[config.mk]
export PLATFORM = asap7
export DESIGN_NAME = evm_ballot_unit
export DESIGN_NICKNAME = d
export VERILOG_FILES = /design/src/rtl/evm_ballot_unit.sv
export SDC_FILE = /design/constraint.sdc
export NUM_CORES = 1
export LEC_CHECK = 0
export ABC_AREA = 1
export ABC_CLOCK_PERIOD_IN_PS = 390
export BUFFER_PORTS_ARGS = -buffer_cell BUFx2_ASAP7_75t_R
export CAP_MARGIN = 20
export CELL_PAD_IN_SITES_DETAIL_PLACEMENT = 1
export CELL_PAD_IN_SITES_GLOBAL_PLACEMENT = 2
export CORE_MARGIN = 1.2
export CORE_UTILIZATION = 34
export CORNER = BC
export DETAILED_ROUTE_END_ITERATION = 8
export PLACE_DENSITY = 0.74
export SYNTH_ARGS = -nofsm -noshare
export SYNTH_HDL_FRONTEND = slang
export SYNTH_SLANG_ARGS = --single-unit
[constraint.sdc]
# times in ps, capacitances in fF
create_clock -name CLK -period 390 [get_ports CLK]
set_input_delay 19.5 -clock CLK [delete_from_list [all_inputs] [get_ports CLK]]
set_output_delay 19.5 -clock CLK [all_outputs]
set_load 1 [all_outputs]
[src/rtl/evm_ballot_unit.sv]
// Ballot control stage for the evm vote counter.
// Arms one vote per officer ballot edge, debounces a one-hot candidate press and strobes it out.
module evm_ballot_unit #(
    parameter int DEBOUNCE_CYCLES = 4,
    parameter int BEEP_CYCLES     = 8,
    parameter int TIMEOUT_CYCLES  = 64
) (
    input  logic        CLK,
    input  logic        RESET,
    input  logic        BALLOT,
    input  logic [3:0]  BTN,
    output logic        VOTE_VALID,
    output logic [1:0]  S,
    output logic        READY,
    output logic        BEEP,
    output logic        ERROR,
    output logic        TIMEOUT,
    output logic [15:0] BALLOTS
);

    localparam int DW = $clog2(DEBOUNCE_CYCLES + 1);
    localparam int TW = $clog2(TIMEOUT_CYCLES + 1);
    localparam int BW = $clog2(BEEP_CYCLES + 1);

    typedef enum logic [2:0] {
        ST_IDLE,
        ST_ARMED,
        ST_DEBOUNCE,
        ST_CAST,
        ST_BEEP,
        ST_RELEASE
    } state_t;

    state_t          state;
    logic            ballot_q;
    logic [3:0]      cap_pat;
    logic [1:0]      cap_idx;
    logic [DW-1:0]   dcnt;
    logic [TW-1:0]   tcnt;
    logic [BW-1:0]   bcnt;

    logic            ballot_edge;
    logic            btn_multi;
    logic            btn_onehot;
    logic [1:0]      btn_idx;
    logic [TW-1:0]   tcnt_next;
    logic [DW-1:0]   dcnt_next;
    logic            t_expire;
    logic            d_done;

    assign ballot_edge = BALLOT & ~ballot_q;
    assign btn_multi   = |(BTN & (BTN - 4'd1));
    assign btn_onehot  = (BTN != 4'd0) && !btn_multi;
    assign tcnt_next   = tcnt + TW'(1);
    assign dcnt_next   = dcnt + DW'(1);
    assign t_expire    = (tcnt_next == TW'(TIMEOUT_CYCLES));
    assign d_done      = (dcnt_next == DW'(DEBOUNCE_CYCLES));

    always_comb begin
        btn_idx = 2'd0;
        case (BTN)
            4'b0010: btn_idx = 2'd1;
            4'b0100: btn_idx = 2'd2;
            4'b1000: btn_idx = 2'd3;
            default: btn_idx = 2'd0;
        endcase
    end

    always_ff @(posedge CLK or posedge RESET) begin
        if (RESET) begin
            state      <= ST_IDLE;
            ballot_q   <= 1'b1;
            cap_pat    <= 4'd0;
            cap_idx    <= 2'd0;
            dcnt       <= '0;
            tcnt       <= '0;
            bcnt       <= '0;
            VOTE_VALID <= 1'b0;
            S          <= 2'd0;
            READY      <= 1'b0;
            BEEP       <= 1'b0;
            ERROR      <= 1'b0;
            TIMEOUT    <= 1'b0;
            BALLOTS    <= 16'd0;
        end else begin
            ballot_q   <= BALLOT;
            VOTE_VALID <= 1'b0;
            TIMEOUT    <= 1'b0;
            ERROR      <= 1'b0;
            case (state)
                ST_IDLE: begin
                    if (ballot_edge) begin
                        state <= ST_ARMED;
                        READY <= 1'b1;
                        tcnt  <= '0;
                        dcnt  <= '0;
                        if (BALLOTS != 16'hFFFF) begin
                            BALLOTS <= BALLOTS + 16'd1;
                        end
                    end
                end
                ST_ARMED: begin
                    tcnt  <= tcnt_next;
                    ERROR <= btn_multi;
                    if (t_expire) begin
                        state   <= ST_IDLE;
                        READY   <= 1'b0;
                        TIMEOUT <= 1'b1;
                    end else if (btn_onehot) begin
                        cap_pat <= BTN;
                        cap_idx <= btn_idx;
                        dcnt    <= DW'(1);
                        // A single-sample debounce window casts straight away
                        if (DEBOUNCE_CYCLES == 1) begin
                            state <= ST_CAST;
                            READY <= 1'b0;
                        end else begin
                            state <= ST_DEBOUNCE;
                        end
                    end
                end
                ST_DEBOUNCE: begin
                    tcnt <= tcnt_next;
                    if (t_expire) begin
                        state   <= ST_IDLE;
                        READY   <= 1'b0;
                        TIMEOUT <= 1'b1;
                        dcnt    <= '0;
                    end else if (BTN == cap_pat) begin
                        dcnt <= dcnt_next;
                        if (d_done) begin
                            state <= ST_CAST;
                            READY <= 1'b0;
                        end
                    end else begin
                        dcnt  <= '0;
                        state <= ST_ARMED;
                    end
                end
                ST_CAST: begin
                    VOTE_VALID <= 1'b1;
                    S          <= cap_idx;
                    BEEP       <= 1'b1;
                    bcnt       <= BW'(1);
                    state      <= ST_BEEP;
                end
                ST_BEEP: begin
                    if (bcnt == BW'(BEEP_CYCLES)) begin
                        BEEP  <= 1'b0;
                        state <= ST_RELEASE;
                    end else begin
                        bcnt <= bcnt + BW'(1);
                    end
                end
                ST_RELEASE: begin
                    if (BTN == 4'd0) begin
                        state <= ST_IDLE;
                    end
                end
                default: begin
                    state <= ST_IDLE;
                    READY <= 1'b0;
                    BEEP  <= 1'b0;
                end
            endcase
        end
    end

endmodule

# Word-level counts from Yosys, hierarchy flattened
# Cells that the tools add are included.
[word_totals]
word_cells = 101
reg_bits = 47
rom_bits = 0
n_memories = 0
mem_bits_rw = 0
input_bits = 7
latchBits = 0
[op_classes]
magnitude_cmp = 0
shifts = 0
multipliers = 0
bitwise = 6
n_eq_ne = 24
div_mod_pow = 0
n_reduce_logical = 20
mux = 32
addsub = 5
[op_table]
columns = ["operator", "n"]
rows = [
  ["$mux W3", 13],
  ["$pmux W3 S6", 1],
  ["$add A16 B1 Y16 const B", 1],
  ["$ne A16 B16 Y1 const B", 1],
  ["$ne A2 B2 Y1 const B", 7],
  ["$pmux W7 S2", 1],
  ["$mux W1", 10],
  ["$reduce_and A5 Y1", 2],
  ["$eq A3 B3 Y1 const B", 3],
  ["$ne A3 B3 Y1 const B", 3],
  ["$pmux W3 S3", 1],
  ["$eq A4 B4 Y1 const B", 2],
  ["$pmux W4 S2", 1],
  ["$reduce_or A4 Y1", 2],
  ["$add A7 B1 Y7 const B", 1],
  ["$eq A7 B7 Y1 const B", 1],
  ["$mux W7", 1],
  ["$eq A3 B2 Y1 const B", 2],
  ["$pmux W2 S3", 1],
  ["$reduce_and A2 Y1", 3],
  ["$reduce_and A3 Y1", 2],
  ["$add A4 B1 Y4 const B", 1],
  ["$and A4 B4 Y4", 1],
  ["$eq A4 B2 Y1 const B", 1],
  ["other kinds (21)", 25],
]

# Longest topological paths before layout
# Gate-level depths: netlist of the first run.
[logic_depth]
depth_word = 8
ltp_mapped = 9
mapped_depth_nobuf = 9

# Worst setup path before layout of the first run
# Ideal clock, no wire load.
[synth_timing]
path_type = "register -> register"
from = "register BALLOTS[10]"
to = "register BALLOTS[3]"
stages_incl_launch_ff = 7
n_path_buf = 0
setup_ps = 14.7
slack_ps = 197.7
arrival_time_ps = 177.6
t_required_ps = 375.3
cell_sequence = "DFFASRHQNx1 > NOR2x1 > INVx1 > NOR3x1 > NAND2x1 > OAI21x1 > XOR2x2"
[synth_via]
elab_chain_cells = 2
[synth_rtl]
columns = ["item", "line_no", "source"]
rows = [
  ["start, declared", "18", "output logic [15:0] BALLOTS"],
  ["start signal, assigned", "98", "BALLOTS <= BALLOTS + 16'd1;"],
  ["$ne A16 B16 Y1", "97", "if (BALLOTS != 16'hFFFF) begin"],
  ["$reduce_and A3 Y1 (no line)", "n/a", ""],
]
# Every way passes these cells.
# A chain may end at the register's enable or synchronous reset.

# Worst setup path after layout of the first run
[layout_timing]
from = "register state[1]"
to = "register BALLOTS[12]"
[layout_via]
elab_chain_cells = 2
[layout_rtl]
columns = ["item", "line_no", "source"]
rows = [
  ["start, declared", "34", "state_t state;"],
  ["start signal, assigned", "71", "state <= ST_IDLE;"],
  ["start signal, assigned", "93", "state <= ST_ARMED;"],
  ["start signal, assigned", "106", "state <= ST_IDLE;"],
  ["$logic_not A3 Y1", "90", "case (state)"],
  ["$reduce_and A3 Y1 (no line)", "n/a", ""],
]
# Every way passes these cells.

==> reports/results.txt, run 1 <==
outcome - finished clean
later-pin clock latency in the skew report - 45 ps
Mapped Area - 44.4 um2
clk_skew - 2.83 ps
max_cap viols - 0
initial core utilization - 35.4%
Area Overhead vs Synth - 17.4%
# rows - 41
P_leak - 26.1 nW
final wirelength - 808 um
Clock Root Buffer - BUFx4
CP max-delay cell - DFFASRHQNx1
total gr overflow - 0
Slew @ Worst Pin - 171 ps
cell count after placement - 479
die height - 13.8 um
# IOs - 30
FMAX - 4.08 GHz
CP Data Arrival Time - 276 ps
crit path max fanout - 12
Power Density - 16,400 nW/um2
fin cells - 494
Placement Setup Slack - 150 ps
total number of vias - 2,808
setup slack after layout - 145 ps
Post-DP HPWL - 635 um
Placer Congestion - 0.526
number of synthesized register bits - 47
fin. max-slew vios - 0
cell repeated most along the worst path - NOR2x1
Pre-antenna DRT Iters - 3
Clock Path Buffers - 2
DIE WIDTH - 13.8 um
first-pass GRT wire length - 1370 um
Max-Slew Margin vs Limit - 46.6%
CTS buffer count - 5
CP max stage delay - 64 ps
Final period util - 62.8%
wire length on M4 - 34 um
Worst Path Class, Setup - reg2reg
Peak VDD IR - 3130 uV
Cells after Synth - 326
# hold bufs at CTS - 7
share of layout cells above drive strength 1 - 24.5%
Final #Nets - 418
RSZ-0062 raised after global routing - no
DR DRC count - 0
total track usage - 5.57%
diodes inserted - 0
Mean Syn Cell Area - 0.136 um2
# resized after CTS - 0
Worst setup EP type - register
clk sinks - 47
Overall Power - 0.000855 W
Worst Path Required - 421 ps
Async S/R FF share, synth - 100%
Final min period - 245 ps
synth warn - 1
H-tree Lvls - 2
Fin Setup TNS - 0 ps
Hold Vio Cnt, Final - 0
setup repair bufs after CTS - 0
largest net degree at the start of global routing - 27
port buffer count - 29
clk slew on worst S/H paths - 20 ps
final setup fails - 0
TritonCTS clock tree - built
routed len/inst - 1.64 um
CP Launch Type - register
DRT iter0 DRCs - 69
M2 WL - 356 um
Vias/cell - 5.68
antenna-violating nets left - 0
worst hold path type - in2reg
part of the Yosys area used for sequential elements - 40.1%
top_reg_cell synth - DFFASRHQNx1
CP cell instances - AND2x4 -> NAND2x1 -> NOR2x1 -> INVx2 -> NOR2x1 -> NAND2x1 -> NOR2x1 -> NOR2x1
core area - 126 um2
Netlist cell types - 36
number of global-route vias before repair - 2,804
WL M3 - 393 um
die footprint - 191 um2
[stage by stage]
stage / utilization [%] / hold WS [ps] / cell area (um2)
2_1_floorplan: - / 9.53 / 46.4
6_report: 41.5 / 3.59 / 52.1
5_1_grt: 41.5 / 2.51 / 52.1
4_1_cts: 41.5 / 1.64 / 52.1
3_5_place_dp: 40.2 / 23.7 / 50.4
3_3_place_gp: 40.2 / 23.6 / 50.4
[synth_stat cells (2+ instances only)]
| library cell | count | area share (%) |
|---|---|---|
| NAND2x2 | 6 | 2.0 |
| XOR2x1 | 2 | 0.79 |
| AND3x4 | 3 | 1.4 |
| INVx1 | 54 | 5.3 |
| NOR3x1 | 3 | 1.1 |
| AO21x2 | 4 | 0.92 |
| NAND3x1 | 10 | 3.6 |
| NOR2x2 | 3 | 0.98 |
| OA21x2 | 4 | 0.92 |
| NOR2x1 | 47 | 9.3 |
| INVx2 | 5 | 0.66 |
| XOR2x2 | 12 | 4.3 |
| DFFASRHQNx1 | 47 | 40 |
| BUFx6f | 3 | 0.98 |
| NAND2x1 | 37 | 7.3 |
| AO21x1 | 14 | 2.8 |
| OAI21x1 | 22 | 5.8 |
| INVx3 | 2 | 0.33 |
| AND3x1 | 9 | 1.8 |
| AND2x2 | 10 | 2.0 |
| OA211x2 | 2 | 0.53 |
| AOI21x1 | 13 | 3.4 |
[cell usage in the layout (no fill, tap or decap), types with 4 or more instances in the layout]
cell type    instances
INVx1               54
DFFASRHQNx1         47
TIEHIx1             47
NOR2x1              47
NAND2x1             37
BUFx2               36
OAI21x1             22
AO21x1              14
AOI21x1             13
XOR2x2              12
NAND3x1             10
AND2x2              10
AND3x1               9
NAND2x2              6
INVx2                5
BUFx4                5
OA21x2               4
AO21x2               4
[cells by family (layout without fill, tap and decap cells)]
logic type,after synthesis,in the layout,share of synthesized area (%)
compound gates,63,63,15.6
xor+xnor,14,14,5.12
buf+inv,67,107,7.85
flops,47,47,40.1
other cells,1,47,0.0985
simple gates,134,134,31.2
[per-layer routing]
layer,part of all wire [%],up-vias,global-route usage (%)
M6,0,0,0
M1,-,1129,-
M7,0,-,0
M2,44,1593,12.9
M5,3.1,0,1.65
M3,49,61,10.9
M4,4.2,25,1.83
[report_power, final]
group | switching (W) | total [W] | internal, W
sequential | 0.0000600 | 0.000301 | 0.000241
combinational | 0.000233 | 0.000410 | 0.000176
clock | 0.0000616 | 0.000144 | 0.0000825
[sequential cells by signal, indices dropped and copies added (netlist names)]
signal and count:
ERROR 1, state 3, bcnt 4, TIMEOUT 1
ballot_q 1, S 2, dcnt 3, VOTE_VALID 1
cap_pat 4, BEEP 1, tcnt 7, READY 1
BALLOTS 16, cap_idx 2
[layout make-up]
| cell class | instances | area, um2 |
|---|---|---|
| Sequential cell | 47 | 17.8 |
| Timing Repair Buffer | 37 | 2.71 |
| Inverter | 62 | 2.89 |
| Multi-Input combinational cell | 211 | 23.1 |
| Clock buffer | 8 | 1.21 |
| Tie cell | 47 | 2.06 |
| Tap cell | 82 | 2.39 |
| Fill cell | 812 | 73.4 |
[worst paths after layout]
kind                            depth (start not counted)   startpoint  slack, ps          end
worst max register to register                          8     state[1]        145  BALLOTS[12]
worst min-delay path                                    4       BTN[0]          4   cap_idx[0]
worst max-delay path                                    8     state[1]        145  BALLOTS[12]
max in group asynchronous                               3        RESET        298   BALLOTS[0]
min in group asynchronous                               2        RESET         13         S[0]
worst min register to register                          1  BALLOTS[14]         39  BALLOTS[14]
[worst max-delay path, delay by kind of cell (launching register included)]
kind	cells	cell delay, ps
simple gates	7	125
buf+inv	1	38
flops	1	64
Note: power is estimated with default switching activity, not from simulation.
==> run 2, diff against run 1 <==
--- a/config.mk
+++ b/config.mk
@@ -6,7 +6,7 @@
 export NUM_CORES = 1
 export LEC_CHECK = 0
 export ABC_AREA = 1
-export ABC_CLOCK_PERIOD_IN_PS = 390
+export ABC_CLOCK_PERIOD_IN_PS = 250
 export BUFFER_PORTS_ARGS = -buffer_cell BUFx2_ASAP7_75t_R
 export CAP_MARGIN = 20
 export CELL_PAD_IN_SITES_DETAIL_PLACEMENT = 1
==> constraint.sdc (replaced) <==
# times in ps, capacitances in fF
create_clock -name CLK -period 250 [get_ports CLK]
set_input_delay 12.5 -clock CLK [delete_from_list [all_inputs] [get_ports CLK]]
set_output_delay 12.5 -clock CLK [all_outputs]
set_load 1 [all_outputs]
==> run 2 against run 1 <==
  * Cell area up 0.50%
  * Clock power rose by 23%
  * First-iteration DRC count fell by 45%
  * Cell count increased by 1.4%
  * Total power grew 51%
  * Clock skew increased by 0.068 ps
  * Wire length increased by 2.6%
  * Worst hold slack improved by 0.96 ps
  * Worst setup slack got worse by 110 ps
  * Via count is 2.6% higher
  * Clock-buffer cell count did not move
  * Combinational power up 58%
  * Largest power group unchanged
==> reports/results.txt, run 2 (synthesis gave the netlist of run 1 again) <==
outcome - finished clean
CP Data Arrival Time - 244 ps (-32 ps)
most common cell after layout, fill and taps aside - INVx1
GR Util M3 - 10.8% (-0.13 points)
TritonCTS clock tree - built
initial core utilization - 35.4% (unchanged)
CTS buffer count - 5 (unchanged)
Final min period - 213 ps (-31.8 ps)
Critical path buffers and inverters - 1 (unchanged)
port buffer count - 29 (unchanged)
DRT iter0 DRCs - 38 (-45%)
area occupied by multi-input gates - 23.1 um2 (unchanged)
critical path's top delay family - simple AND/OR/NAND/NOR gates
cell repeated most along the worst path - NOR2x1
biggest regs - BALLOTS (16), tcnt (7)
first-pass GRT wire length - 1390 um (+1.1%)
DIE WIDTH - 13.8 um (unchanged)
Clock Root Buffer - BUFx4
fin. max-slew vios - 0 (unchanged)
P_leak - 26.2 nW (+0.20%)
total gr overflow - 0 (unchanged)
later-pin clock latency in the skew report - 44 ps (about the same)
DR DRC count - 0 (unchanged)
# rows - 41 (unchanged)
M2 Usage GRT - 12.9% (+0.028 points)
CP max stage delay - 63 ps (about the same)
RSZ-0062 raised after global routing - no
# resized after CTS - 0 (unchanged)
diodes inserted - 0 (unchanged)
Worst Path Class, Setup - reg2reg
die height - 13.8 um (unchanged)
Placement Setup Slack - 41.9 ps (-109 ps)
Max-Slew Margin vs Limit - 60.4% (+14 points)
number of global-route vias before repair - 2,864 (+2.1%)
most frequent cells in the layout - INVx1 (54), DFFASRHQNx1 (47), TIEHIx1 (47), NOR2x1 (47), BUFx2 (44)
# IOs - 30 (unchanged)
Pre-antenna DRT Iters - 2 (-1)
largest net degree at the start of global routing - 30 (+11%)
CP Launch Type - register
Worst Path Required - 280 ps (-141 ps)
die footprint - 191 um2 (unchanged)
Largest Register - BALLOTS
worst hold path type - in2reg
clk slew on worst S/H paths - 20 ps (about the same)
placed cell area - 50.6 um2 (+0.29%)
clk sinks - 47 (unchanged)
total number of vias - 2,882 (+2.6%)
CP max-delay cell - DFFASRHQNx1
H-tree Lvls - 2 (unchanged)
core area - 126 um2 (unchanged)
max_cap viols - 0 (unchanged)
Peak VDD IR - 4990 uV (+60%)
Area Overhead vs Synth - 18.0%
Final #Nets - 425 (+1.7%)
Worst setup EP type - register
Hold Vio Cnt, Final - 0 (unchanged)
Finished Cell Area - 52.4 um2 (+0.50%)
Vias/cell - 5.75 (+1.2%)
CP cell instances - AND2x4 -> NAND2x1 -> NOR2x1 -> INVx2 -> NOR2x1 -> NAND2x1 -> NOR2x1 -> NOR2x1
share of layout cells above drive strength 1 - 25.8% (+1.3 points)
Final period util - 85.3% (+22 points)
antenna-violating nets left - 0 (unchanged)
FMAX - 4.69 GHz (+15%)
Power Density - 24,700 nW/um2 (+51%)
clk_skew - 2.90 ps (+0.0684 ps)
Filler Cell Count - 822 (+1.2%)
routed len/inst - 1.65 um (+1.2%)
Reg area - 17.8 um2 (unchanged)
Fin Setup TNS - 0 ps (unchanged)
crit path max fanout - 12 (unchanged)
total track usage - 5.58% (+0.010 points)
Clock Path Buffers - 2 (unchanged)
setup slack after layout - 36.8 ps (-108 ps)
Slew @ Worst Pin - 127 ps (-44.2 ps)
M4 usage - 1.85% (+0.021 points)
final setup fails - 0 (unchanged)
GRT busiest layer - M2
Post-DP HPWL - 639 um (+0.61%)
max reg flops - 16 (unchanged)
final wirelength - 829 um (+2.6%)
Placer Congestion - 0.530 (+0.88%)
==> run 2: cell types whose count changed in the layout (fill, tap and decap cells not counted), sizes merged <==
cell and delta:
BUF +7
==> run 2: area by class of cell <==
cell class / count / area share (%)
clock buffer: 8 / 1.70
inverter: 62 / 5.51
multi-input combinational: 211 / 44.0
sequential: 47 / 34.0
tap: 82 / 4.56
tie: 47 / 3.92
timing repair buffer: 44 / 6.29
==> run 2: stage by stage <==
step | instances | utilization (%) | hold slack [ps] | total power, W
after floorplan | 372 | - | 2.53 | 0.00102
after global placement | 480 | 40.3 | 17.1 | 0.00112
after detailed placement | 480 | 40.3 | 16.9 | 0.00113
after CTS | 501 | 41.7 | 3.13 | 0.00131
after global routing | 501 | 41.7 | 2.62 | 0.00136
final | 501 | 41.7 | 4.55 | 0.00129
==> run 2: path summary, 6_finish.rpt <==
kind | to | from | slack, ps | cells past startpoint
max | BALLOTS[12] | state[1] | 37 | 8
min | ballot_q | BALLOT | 5 | 4
max reg2reg | BALLOTS[12] | state[1] | 37 | 8
min reg2reg | BALLOTS[14] | BALLOTS[14] | 39 | 1
max in group asynchronous | tcnt[3] | RESET | 178 | 4
min in group asynchronous | bcnt[3] | RESET | 7 | 3
==> run 2: tightest hold or removal path, stage by stage <==
cell	delay [ps]
BUFx2	10
BUFx2	12
BUFx2	14
BUFx2	14
==> run 2: power breakdown <==
part | total, W | internal (W) | leakage [nW] | switching (W)
sequential | 0.000471 | 0.000376 | 5.24 | 0.0000943
clock | 0.000177 | 0.0000852 | 0.696 | 0.0000913
combinational | 0.000648 | 0.000280 | 20.3 | 0.000367
total | 0.00129 | 0.000742 | 26.2 | 0.000553
==> run 2: layer usage <==
layer  vias to the layer above  routed length [um]  part of all wire, %
M7                           -                   0                    0
M6                           0                   0                    0
M5                           0                  25                  3.0
M4                          27                  39                  4.7
M3                          84                 398                   48
M2                        1626                 366                   44
M1                        1145                   -                    -
==> run 2: what timing repair did <==
action	4_1_cts	5_1_grt
setup buffers	0	0
endpoints found under the hold margin	24	0
hold buffers	13	0
